==> src/rtl/adc_burst_acq_ctrl_if.sv <==
// Handshake/bus bundle between the fill-size mux, ADC front end, channel buffer
// and the burst acquisition controller.
interface adc_burst_acq_ctrl_if #(
  parameter int unsigned BURST_W = 23
);
  logic               trig;
  logic               size_sel_en;
  logic [BURST_W-1:0] num_fill_bursts;
  logic               adc_valid;
  logic               buf_ready;
  logic               sample_we;
  logic               burst_done;
  logic [BURST_W-1:0] burst_count;
  logic               fill_done;
  logic               busy;
  logic               overflow;
  logic               trig_err;

  modport master (
    output trig, num_fill_bursts, adc_valid, buf_ready,
    input  size_sel_en, sample_we, burst_done, burst_count,
           fill_done, busy, overflow, trig_err
  );

  modport slave (
    input  trig, num_fill_bursts, adc_valid, buf_ready,
    output size_sel_en, sample_we, burst_done, burst_count,
           fill_done, busy, overflow, trig_err
  );
endinterface

==> src/rtl/adc_burst_acq_ctrl.sv <==
// Per-channel burst acquisition controller: selects fill size, gates ADC samples
// into the channel buffer and counts complete bursts until the fill is done.
module adc_burst_acq_ctrl #(
  parameter int unsigned SAMPLES_PER_BURST = 8,
  parameter int unsigned BURST_W           = 23
) (
  input  logic                 clk,
  input  logic                 rst_n,
  adc_burst_acq_ctrl_if.slave  bus
);

  localparam int unsigned      CNT_W       = $clog2(SAMPLES_PER_BURST);
  localparam logic [CNT_W-1:0] LAST_SAMPLE = CNT_W'(SAMPLES_PER_BURST - 1);

  typedef enum logic [2:0] {
    IDLE,
    SELECT,
    LOAD,
    ACQ,
    DONE
  } state_t;

  state_t             state, state_nxt;
  logic [BURST_W-1:0] target;
  logic [BURST_W-1:0] burst_count;
  logic [BURST_W-1:0] burst_count_inc;
  logic [CNT_W-1:0]   sample_cnt;
  logic               burst_done;
  logic               overflow;
  logic               trig_err;

  logic accept;
  logic sample_in;
  logic wrap;
  logic last_burst;

  always_comb begin
    accept          = 1'b0;
    sample_in       = 1'b0;
    wrap            = 1'b0;
    burst_count_inc = burst_count + 1'b1;
    last_burst      = (burst_count_inc == target);
    if (state == IDLE)
      accept = bus.trig;
    if (state == ACQ)
      sample_in = bus.adc_valid;
    wrap = sample_in && (sample_cnt == LAST_SAMPLE);
  end

  always_ff @(posedge clk or negedge rst_n) begin
    if (!rst_n)
      state <= IDLE;
    else
      state <= state_nxt;
  end

  always_comb begin
    state_nxt = state;
    unique case (state)
      IDLE:    if (bus.trig) state_nxt = SELECT;
      SELECT:  state_nxt = LOAD;
      LOAD:    state_nxt = (bus.num_fill_bursts == '0) ? DONE : ACQ;
      ACQ:     if (wrap && last_burst) state_nxt = DONE;
      DONE:    state_nxt = IDLE;
      default: state_nxt = IDLE;
    endcase
  end

  always_ff @(posedge clk or negedge rst_n) begin
    if (!rst_n) begin
      target      <= '0;
      sample_cnt  <= '0;
      burst_count <= '0;
      burst_done  <= 1'b0;
      overflow    <= 1'b0;
      trig_err    <= 1'b0;
    end else begin
      burst_done <= wrap;
      if (state == LOAD)
        target <= bus.num_fill_bursts;

      // Dropped samples still advance the counter so bursts stay ADC-aligned.
      if (accept)
        sample_cnt <= '0;
      else if (sample_in)
        sample_cnt <= wrap ? '0 : sample_cnt + 1'b1;

      if (accept)
        burst_count <= '0;
      else if (wrap)
        burst_count <= burst_count_inc;

      if (accept)
        overflow <= 1'b0;
      else if (sample_in && !bus.buf_ready)
        overflow <= 1'b1;

      if (accept)
        trig_err <= 1'b0;
      else if (bus.trig && state != IDLE)
        trig_err <= 1'b1;
    end
  end

  assign bus.size_sel_en = (state == SELECT);
  assign bus.sample_we   = sample_in && bus.buf_ready;
  assign bus.burst_done  = burst_done;
  assign bus.burst_count = burst_count;
  assign bus.fill_done   = (state == DONE);
  assign bus.busy        = (state != IDLE);
  assign bus.overflow    = overflow;
  assign bus.trig_err    = trig_err;

endmodule

==> src/flat_wrapper.sv <==
// flat-port wrapper written by rule: the top's interface ports become plain ports
module adc_burst_acq_ctrl_flat 
#(
  parameter int unsigned SAMPLES_PER_BURST = 8,
  parameter int unsigned BURST_W           = 23
)
  (clk, rst_n, bus_trig, bus_num_fill_bursts, bus_adc_valid, bus_buf_ready, bus_size_sel_en, bus_sample_we, bus_burst_done, bus_burst_count, bus_fill_done, bus_busy, bus_overflow, bus_trig_err);
  adc_burst_acq_ctrl_if #(.BURST_W(BURST_W)) bus_i ();
  input  logic clk;
  input  logic rst_n;
  input wire logic [$bits(bus_i.trig)-1:0] bus_trig;
  input wire logic [$bits(bus_i.num_fill_bursts)-1:0] bus_num_fill_bursts;
  input wire logic [$bits(bus_i.adc_valid)-1:0] bus_adc_valid;
  input wire logic [$bits(bus_i.buf_ready)-1:0] bus_buf_ready;
  output wire logic [$bits(bus_i.size_sel_en)-1:0] bus_size_sel_en;
  output wire logic [$bits(bus_i.sample_we)-1:0] bus_sample_we;
  output wire logic [$bits(bus_i.burst_done)-1:0] bus_burst_done;
  output wire logic [$bits(bus_i.burst_count)-1:0] bus_burst_count;
  output wire logic [$bits(bus_i.fill_done)-1:0] bus_fill_done;
  output wire logic [$bits(bus_i.busy)-1:0] bus_busy;
  output wire logic [$bits(bus_i.overflow)-1:0] bus_overflow;
  output wire logic [$bits(bus_i.trig_err)-1:0] bus_trig_err;
  assign bus_i.trig = bus_trig;
  assign bus_i.num_fill_bursts = bus_num_fill_bursts;
  assign bus_i.adc_valid = bus_adc_valid;
  assign bus_i.buf_ready = bus_buf_ready;
  assign bus_size_sel_en = bus_i.size_sel_en;
  assign bus_sample_we = bus_i.sample_we;
  assign bus_burst_done = bus_i.burst_done;
  assign bus_burst_count = bus_i.burst_count;
  assign bus_fill_done = bus_i.fill_done;
  assign bus_busy = bus_i.busy;
  assign bus_overflow = bus_i.overflow;
  assign bus_trig_err = bus_i.trig_err;
  adc_burst_acq_ctrl #(.SAMPLES_PER_BURST(SAMPLES_PER_BURST), .BURST_W(BURST_W)) u_core (.clk(clk), .rst_n(rst_n), .bus(bus_i));
endmodule
==> config.mk <==
export PLATFORM = asap7
export DESIGN_NAME = adc_burst_acq_ctrl_flat
export DESIGN_NICKNAME = d
export VERILOG_FILES = /design/src/rtl/adc_burst_acq_ctrl_if.sv /design/src/rtl/adc_burst_acq_ctrl.sv /design/src/flat_wrapper.sv
export SDC_FILE = /design/constraint.sdc
export NUM_CORES = 1
export LEC_CHECK = 0
export BUFFER_PORTS_ARGS = -buffer_cell BUFx2_ASAP7_75t_R
export CELL_PAD_IN_SITES_DETAIL_PLACEMENT = 1
export CELL_PAD_IN_SITES_GLOBAL_PLACEMENT = 1
export CORE_ASPECT_RATIO = 0.7
export CORE_MARGIN = 3
export CORE_UTILIZATION = 30
export CORNER = TC
export DETAILED_ROUTE_END_ITERATION = 10
export PLACE_DENSITY_LB_ADDON = 0.1
export SLEW_MARGIN = 0
export SYNTH_ARGS = -nofsm -noshare
export SYNTH_HDL_FRONTEND = slang
export SYNTH_SLANG_ARGS = --single-unit
==> constraint.sdc <==
# times in ps, capacitances in fF
create_clock -name clk -period 350 [get_ports clk]
set_input_delay 35 -clock clk [delete_from_list [all_inputs] [get_ports clk]]
set_output_delay 35 -clock clk [all_outputs]
set_load 5 [all_outputs]
Yosys cells after proc, flatten, opt, wreduce, memory -nomap -nowiden
Cells that the tools add are included.
{"block": "totals", "reg_bits": 55, "latchBits": 0, "mem_bits_rw": 0, "romBits": 0, "in_bits": 28, "output_inout_bits": 30, "wordCells": 46, "n_memories": 0}
{"block": "classes", "n_addsub": 2, "n_mul": 0, "n_div": 0, "magnitude_cmp": 0, "n_eq_ne": 8, "shift": 0, "mux": 15, "bitwise_logic": 0, "reduce_logical": 14}
{"op": "$mux W23", "count": 2}
{"op": "$add A23 B1 Y23 const B", "count": 1}
{"op": "$eq A23 B23 Y1", "count": 1}
{"op": "$logic_not A23 Y1", "count": 1}
{"op": "$mux W3", "count": 6}
{"op": "$pmux W3 S4", "count": 1}
{"op": "$reduce_bool A2 Y1", "count": 4}
{"op": "$eq A3 B2 Y1 const B", "count": 2}
{"op": "$eq A3 B3 Y1 const B", "count": 2}
{"op": "$mux W1", "count": 6}
{"op": "$logic_and A1 B1 Y1", "count": 5}
{"op": "$ne A2 B2 Y1 const B", "count": 2}
{"op": "$add A3 B1 Y3 const B", "count": 1}
{"op": "$eq A3 B1 Y1 const B", "count": 1}
{"op": "$logic_not A3 Y1", "count": 1}
{"op": "$reduce_bool A3 Y1", "count": 1}
{"op": "$reduce_and A2 Y1", "count": 1}
{"op": "$logic_not A1 Y1", "count": 1}

Logic depth before layout (Yosys ltp)
Gate-level depths: netlist of run 1.
{"block": "depth", "depth_word": 6, "ltp_mapped": 10}

Worst setup path before layout of run 1
OpenSTA, ideal clock, no wires.
{"block": "synth_timing", "path_kind": "reg2reg", "from": "register u_core.burst_count[6] (netlist: u_core.bus.burst_count[6])", "to": "register u_core.state[1]", "setup_ps": 8.4, "arrival_time_ps": 379.8, "slack_ps": -38.1, "stages_incl_launch_ff": 9, "path_buffers": 1, "period_less_slack_ps": 388.1, "cell_sequence": "DFFASRHQNx1 > OR5x1 > BUFx6f > OR3x2 > XNOR2x1 > OR5x1 > OR4x1 > OR4x1 > OA33x2"}
{"block": "synth_via", "elab_chain_cells": 5}
{"element": "start: declaration", "line": "adc_burst_acq_ctrl.sv:25", "rtl": "logic [BURST_W-1:0] burst_count;"}
{"element": "start signal: assignment", "line": "adc_burst_acq_ctrl.sv:91", "rtl": "burst_count <= burst_count_inc;"}
{"element": "$add A23 B1 Y23", "line": "adc_burst_acq_ctrl.sv:41", "rtl": "burst_count_inc = burst_count + 1'b1;"}
{"element": "$eq A23 B23 Y1", "line": "adc_burst_acq_ctrl.sv:42", "rtl": "last_burst = (burst_count_inc == target);"}
{"element": "$logic_and A1 B1 Y1", "line": "adc_burst_acq_ctrl.sv:63", "rtl": "ACQ: if (wrap && last_burst) state_nxt = DONE;"}
{"element": "$ne A2 B2 Y1 (no line)"}
{"element": "$reduce_and A2 Y1 (no line)"}
{"element": "end signal: assignment", "line": "adc_burst_acq_ctrl.sv:54", "rtl": "state <= state_nxt;"}
{"element": "end: declaration", "line": "adc_burst_acq_ctrl.sv:23", "rtl": "state_t state, state_nxt;"}
No other way between the ends.
A chain may end at the register's enable or synchronous reset.

Worst setup path after layout of run 1
{"block": "layout_timing", "from": "register u_core.burst_count[7] (netlist: u_core.bus.burst_count[7])", "to": "register u_core.state[1]"}
The elaborated chain is that of the path after synthesis.

==> run summary, run 1 <==
Status -> finished with violations
Failing checks -> setup timing
Final Max Slew Viols -> 0
IO Count -> 58
Setup TNS -> -41.36 ps
Final net count -> 637
Clock root cell -> BUFx4
Area contributors post-synth -> DFFASRHQNx1 (37%), AO21x1 (8.2%), NOR2x1 (4.8%), XNOR2x2 (4.6%), OR3x1 (4.4%)
Routed vias -> 4751
Worst Setup Start Kind -> flop
Placed Cells incl. Taps -> 644
PortBufs -> 57
Final Skew -> 4.833 ps
Max FO, Critical Path -> 3
HP Class -> in2async
CTS Buffer Depth -> 2
P_leak -> 58.66 nW
Total Power -> 1.044 mW
Clock slew at reported path FFs -> 33 ps
H-tree Lvls -> 2
R2R depth -> 8
Crit path time final -> 374.8 ps
Dpl hpwl -> 1372 microns
Pin count of the biggest net entering global routing -> 47
Vias in the first global route -> 4245
Core ar. -> 180.5 sq um
Initial core utilization -> 0.3118
ANT cells -> 0
Cts bufs inserted -> 5
Post-synthesis sequential area ratio -> 0.3704
Combinational power share -> 0.591
First-pass GRT wire length -> 2558 microns
End-of-flow core utilization -> 0.4062
VDD IR-drop max -> 3.928 mV
Launching point of the worst reg2reg path -> u_core.bus.burst_count[7]$_DFFE_PN0P_
Rel. slew slack -> 0.5412
Final hold vios -> 0
Worst Setup End Kind -> flop
M3 routed WL -> 707 microns
CTS tree -> built
Seq pwr share -> 0.311
DR vias/cell -> 6.866
WL/cell -> 2.516 microns
Die area -> 390.6 sq um
Fmax -> 2.668 GHz
Post-synth ARST share -> 1.000
Commonest register cell after synthesis -> DFFASRHQNx1
Clock power frac -> 0.098
Post-synth cell types -> 37
Most frequent cells in the layout -> BUFx2 (91), BUFx3 (58), DFFASRHQNx1 (55), TIEHIx1 (55), AO21x1 (53)
Post-synthesis register bit count -> 55
Synth area leader -> DFFASRHQNx1
Die span in y -> 17.46 microns
Commonest non-fill, non-tap cell in the layout -> BUFx2
Psw -> 447.4 uW
MaxCap Viol Count -> 0
WP data required -> 409 ps
Slew @ Worst Pin -> 146.8 ps
DR pass1 iterations -> 4
Power per cell area -> 14230 nW/um^2
Synth top area share -> 0.3704
Worst-skew pair later-pin latency -> 63 ps
GRT Overall Usage -> 0.05241
Synthesis-to-finish area growth -> 30.28%
Residual DRC -> 0
Yosys Warn Count -> 1
M2 Routed Length -> 815 microns
Setup ws final -> -24.78 ps
Non-Filler Instances -> 692
Syn Inst Count -> 419
Detailed Route Iter0 Violations -> 118
Clock net sink count -> 55
Die Wd -> 22.37 microns
Grt ovf -> 0
Routed Antenna Nets -> 0
Finish-stage setup viols -> 3
Fin crit share -> 1.071
Num rows -> 41
Setup CP Type -> reg2reg
Internal -> 596.1 uW
R2r endpoint -> u_core.state[1]$_DFFE_PN0P_
Layout cell share with drive strength beyond 1 -> 0.4066
Total wire length -> 1741 microns
Sw Ratio -> 0.4287
Unrepaired setup endpoints after global routing -> yes
Worst Path Arrival -> 434 ps
Synth Cell Area -> 56.29 sq um
Mapped Avg Cell Area -> 0.1344 sq um
R2R Setup Slk -> -25 ps
M4 wire length -> 174 microns
Gpl congestion -> 0.5558
[timing repair]
item / 4_1_cts / 5_1_grt
setup endpoints to repair: 3 / 3
setup buffers: 5 / 1
pin swaps: 9 / 4
hold buffers: 25 / 9
gates resized for setup: 6 / 2
hold endpoints to repair: 51 / 9
[synthesized netlist by cell type, types with 3 or more instances]
library cell,count
AND4x1,5
OR2x2,7
NOR2x1,31
OR5x1,10
OR3x1,28
AND2x2,10
INVx1,44
BUFx2,20
AO32x1,3
OA21x2,19
OR3x2,3
OA211x2,3
BUFx3,4
OAI21x1,16
AO21x1,53
OA33x2,3
DFFASRHQNx1,55
AND3x1,20
NAND2x1,13
NOR3x1,10
AND5x1,5
XNOR2x2,16
OR4x1,11
XOR2x2,11
[layout make-up]
type | instances | area, sq um
Timing Repair Buffer | 156 | 12.73
Inverter | 44 | 1.925
Multi-Input combinational cell | 292 | 31.78
Clock buffer | 5 | 0.5103
Tap cell | 82 | 2.391
Clock inverter | 3 | 0.7436
Tie cell | 55 | 2.406
Sequential cell | 55 | 20.85
Fill cell | 1158 | 107.2
[how the worst max path moves through the flow]
stage	startpoint	endpoint	slack (ps)	cells after the start
3_3_place_gp	u_core.bus.burst_count[10]$_DFFE_PN0P_	u_core.state[1]$_DFFE_PN0P_	-20	7
6_report	u_core.bus.burst_count[7]$_DFFE_PN0P_	u_core.state[1]$_DFFE_PN0P_	-25	8
3_5_place_dp	u_core.bus.burst_count[10]$_DFFE_PN0P_	u_core.state[1]$_DFFE_PN0P_	-23	7
5_1_grt	u_core.bus.burst_count[7]$_DFFE_PN0P_	u_core.state[1]$_DFFE_PN0P_	-33	8
2_1_floorplan	u_core.bus.burst_count[4]$_DFFE_PN0P_	u_core.state[1]$_DFFE_PN0P_	-28	9
4_1_cts	u_core.bus.burst_count[7]$_DFFE_PN0P_	u_core.state[1]$_DFFE_PN0P_	-26	8
[cell families (layout without fill, tap and decap cells)]
logic type / count (synthesis) / after routing / synth area share
AO/OA/AOI/OAI: 107 / 107 / 0.2018
XOR/XNOR: 29 / 29 / 0.08314
buffers and inverters: 71 / 208 / 0.07356
flip-flops: 55 / 55 / 0.3704
other: 1 / 55 / 0.0007770
AND/OR/NAND/NOR: 156 / 156 / 0.2704
[power groups by stage]
stage	registers, mW	logic, mW	clock network, mW
after floorplan	0.316	0.489	0
after global placement	0.331	0.604	0
after detailed placement	0.331	0.607	0
after CTS	0.325	0.618	0.106
after global routing	0.330	0.649	0.111
final	0.324	0.617	0.102
[metal layers]
metal	part of all wire	track usage	vias to the layer above
M1	-	-	1781
M2	0.47	0.1308	2714
M3	0.41	0.08794	221
M4	0.10	0.02688	35
M5	0.025	0.01103	0
M6	0	0	0
M7	0	0	-
[through the flow]
| stage | hold slack [ps] | area, sq um | worst slack, ps |
|---|---|---|---|
| finish | 2.572 | 73.34 | -24.78 |
| global route | 0.1018 | 73.34 | -32.85 |
| CTS | 1.021 | 72.54 | -26.00 |
| detailed placement | 61.21 | 68.44 | -22.92 |
| global placement | 60.84 | 68.44 | -19.51 |
| floorplan | 13.84 | 58.71 | -27.66 |
[worst max-delay path, cell delays in order (launching register included)]
cell         delay, ps
DFFASRHQNx1         66
OR5x1               59
BUFx3               27
OR3x2               39
XNOR2x1             26
OR5x1               48
OR4x1               35
OR4x1               34
OA33x2              36
[registers in the layout, summed over array words and instances, names as in the netlist]
signal,count
u_core.bus.overflow,1
u_core.bus.burst_done,1
u_core.bus.burst_count,23
u_core.target,23
u_core.state,3
u_core.sample_cnt,3
u_core.bus.trig_err,1
Power figures use the tool's default switching activity.
==> run 2, diff against run 1 <==
--- a/config.mk
+++ b/config.mk
@@ -6,14 +6,13 @@
 export NUM_CORES = 1
 export LEC_CHECK = 0
 export BUFFER_PORTS_ARGS = -buffer_cell BUFx2_ASAP7_75t_R
-export CELL_PAD_IN_SITES_DETAIL_PLACEMENT = 1
-export CELL_PAD_IN_SITES_GLOBAL_PLACEMENT = 1
 export CORE_ASPECT_RATIO = 0.7
 export CORE_MARGIN = 3
-export CORE_UTILIZATION = 30
+export CORE_UTILIZATION = 52
 export CORNER = TC
+export CTS_CLUSTER_SIZE = 25
 export DETAILED_ROUTE_END_ITERATION = 10
-export PLACE_DENSITY_LB_ADDON = 0.1
+export PLACE_DENSITY = 0.77
 export SLEW_MARGIN = 0
 export SYNTH_ARGS = -nofsm -noshare
 export SYNTH_HDL_FRONTEND = slang
==> run summary, run 2 (synthesis results as in run 1) <==
DR pass1 iterations -> 4 (unchanged)
Initial core utilization -> 0.5439 (+0.2321)
Worst Setup End Kind -> flop
Fmax -> 2.697 GHz (+1.1%)
Rel. slew slack -> 0.2186 (-0.3226)
Critical Path Start -> u_core.bus.burst_count[7]$_DFFE_PN0P_
Hold_sp -> bus_num_fill_bursts[14]
CTS tree -> built
Worst Setup Start Kind -> flop
Fin crit share -> 1.059 (-0.01145)
CTS Buffer Depth -> 2 (unchanged)
Combinational power share -> 0.589 (-0.002)
Die Wd -> 18.44 microns (-18%)
WL/cell -> 2.247 microns (-11%)
Worst Path Arrival -> 428 ps (-6 ps)
DR vias/cell -> 7.155 (+4.2%)
Status -> finished with violations
MaxCap Viol Count -> 0 (unchanged)
P_leak -> 57.19 nW (-2.5%)
Detailed Route Iter0 Violations -> 147 (+25%)
PortBufs -> 57 (unchanged)
Setup ws final -> -20.77 ps (+4.008 ps)
Die span in y -> 14.71 microns (-16%)
Total wire length -> 1481 microns (-15%)
GRT Overall Usage -> 0.06518 (+0.01278)
Power per cell area -> 14570 nW/um^2 (+2.4%)
Sw Ratio -> 0.4209 (-0.007867)
Synthesis-to-finish area growth -> 25.90%
Residual DRC -> 0 (unchanged)
IO Count -> 58 (unchanged)
Failing checks -> setup timing
R2R depth -> 8 (unchanged)
R2R Setup Slk -> -21 ps (+4 ps)
WP data required -> 407 ps (-2 ps)
Layout cell share with drive strength beyond 1 -> 0.3886 (-0.01795)
Gpl congestion -> 0.6067 (+9.2%)
Psw -> 434.5 uW (-2.9%)
Finish-stage setup viols -> 3 (unchanged)
Pin count of the biggest net entering global routing -> 56 (+19%)
Clock slew at reported path FFs -> 33 ps (about the same)
Dpl hpwl -> 1167 microns (-15%)
Biggest regs -> u_core.bus.burst_count: 23 flops, u_core.target: 23 flops
Num rows -> 31 (-24%)
Setup TNS -> -54.07 ps (-12.71 ps)
Unrepaired setup endpoints after global routing -> yes
Core ar. -> 103.5 sq um (-43%)
Crit path time final -> 370.8 ps (-4.008 ps)
Clock root cell -> BUFx4
M2 Routed Length -> 538 microns (-34%)
Slew @ Worst Pin -> 250.0 ps (+103.2 ps)
VDD IR-drop max -> 4.169 mV (+6.1%)
ANT cells -> 0 (unchanged)
M3 routed WL -> 658 microns (-6.9%)
Setup CP Type -> reg2reg
Routed Antenna Nets -> 0 (unchanged)
Grt ovf -> 0 (unchanged)
HP Class -> in2reg
Seq pwr share -> 0.313 (+0.002)
Vias in the first global route -> 4181 (-1.5%)
Final net count -> 624 (-2.0%)
First-pass GRT wire length -> 2250 microns (-12%)
H-tree Lvls -> 2 (unchanged)
Final Max Slew Viols -> 0 (unchanged)
Routed vias -> 4715 (-0.76%)
Clock net sink count -> 55 (unchanged)
Launching point of the worst reg2reg path -> u_core.bus.burst_count[7]$_DFFE_PN0P_
Top layer in use -> M5
Most frequent cells in the layout -> BUFx2 (81), BUFx3 (57), DFFASRHQNx1 (55), TIEHIx1 (55), AO21x1 (53)
Pre-CTS setup slack -> -23.90 ps (-0.9781 ps)
Hold path depth -> 3
Die area -> 271.1 sq um (-31%)
Cts bufs inserted -> 5 (unchanged)
Final Skew -> 6.068 ps (+1.235 ps)
Final hold vios -> 0 (unchanged)
R2r endpoint -> u_core.state[1]$_DFFE_PN0P_
Clock power frac -> 0.098 (about the same)
WHS Endpoint -> u_core.target[14]$_DFFE_PN0P_
Worst-skew pair later-pin latency -> 62 ps (about the same)
M4 wire length -> 255 microns (+47%)
Max FO, Critical Path -> 5 (+2)
Commonest non-fill, non-tap cell in the layout -> BUFx2
Internal -> 597.8 uW (+0.29%)
[run 2: worst max-delay path: stages, from the launching register on]
cell	delay, ps
DFFASRHQNx1	66
OR5x1	62
BUFx3	30
OR3x2	44
OA21x2	28
AO21x1	27
OR4x1	39
OR4x1	35
OA33x2	36
[run 2: stage by stage]
stage	cell area, sq um	hold WS [ps]	instances	utilization	power (mW)
after floorplan	58.71	13.84	473	-	0.8049
after global placement	67.71	60.74	623	0.6542	0.9171
after detailed placement	67.71	61.14	623	0.6542	0.9252
after CTS	70.73	5.837	658	0.6833	1.030
after global routing	70.87	2.858	659	0.6847	1.069
final	70.87	5.658	659	0.6847	1.032
[run 2: repair_timing]
action / in CTS / in global routing
setup endpoints to repair: 3 / 3
setup buffers: 3 / 1
endpoints found under the hold margin: 24 / 0
gates resized for setup: 4 / 1
hold buffers: 24 / 0
pin swaps: 16 / 2
[run 2: layout make-up]
class / instances / area [sq um]
fillers: 537 / 32.63
multi-input cells: 292 / 31.39
flip-flops and latches: 55 / 20.85
repair buffers: 143 / 11.62
tie cells: 55 / 2.406
inverters: 44 / 1.925
well taps: 62 / 1.808
clock buffers: 6 / 0.6853
clock inverters: 2 / 0.1895
[run 2: worst max path at each step]
stage	end	depth (start not counted)
finish	u_core.state[1]$_DFFE_PN0P_	8
global route	u_core.state[2]$_DFFE_PN0P_	8
CTS	u_core.state[1]$_DFFE_PN0P_	8
detailed placement	u_core.state[1]$_DFFE_PN0P_	8
global placement	u_core.state[1]$_DFFE_PN0P_	7
floorplan	u_core.state[1]$_DFFE_PN0P_	9
[run 2: layer usage]
metal / vias up / track usage
M7: - / 0
M6: 0 / 0
M5: 0 / 0.01036
M4: 34 / 0.04150
M3: 368 / 0.1211
M2: 2557 / 0.1452
M1: 1756 / -
[run 2: power groups by stage]
stage	logic (mW)	clock network (mW)	registers, mW
floorplan	0.489	0	0.316
global placement	0.592	0	0.325
detailed placement	0.599	0	0.326
CTS	0.606	0.103	0.321
global route	0.634	0.109	0.327
finish	0.608	0.101	0.323
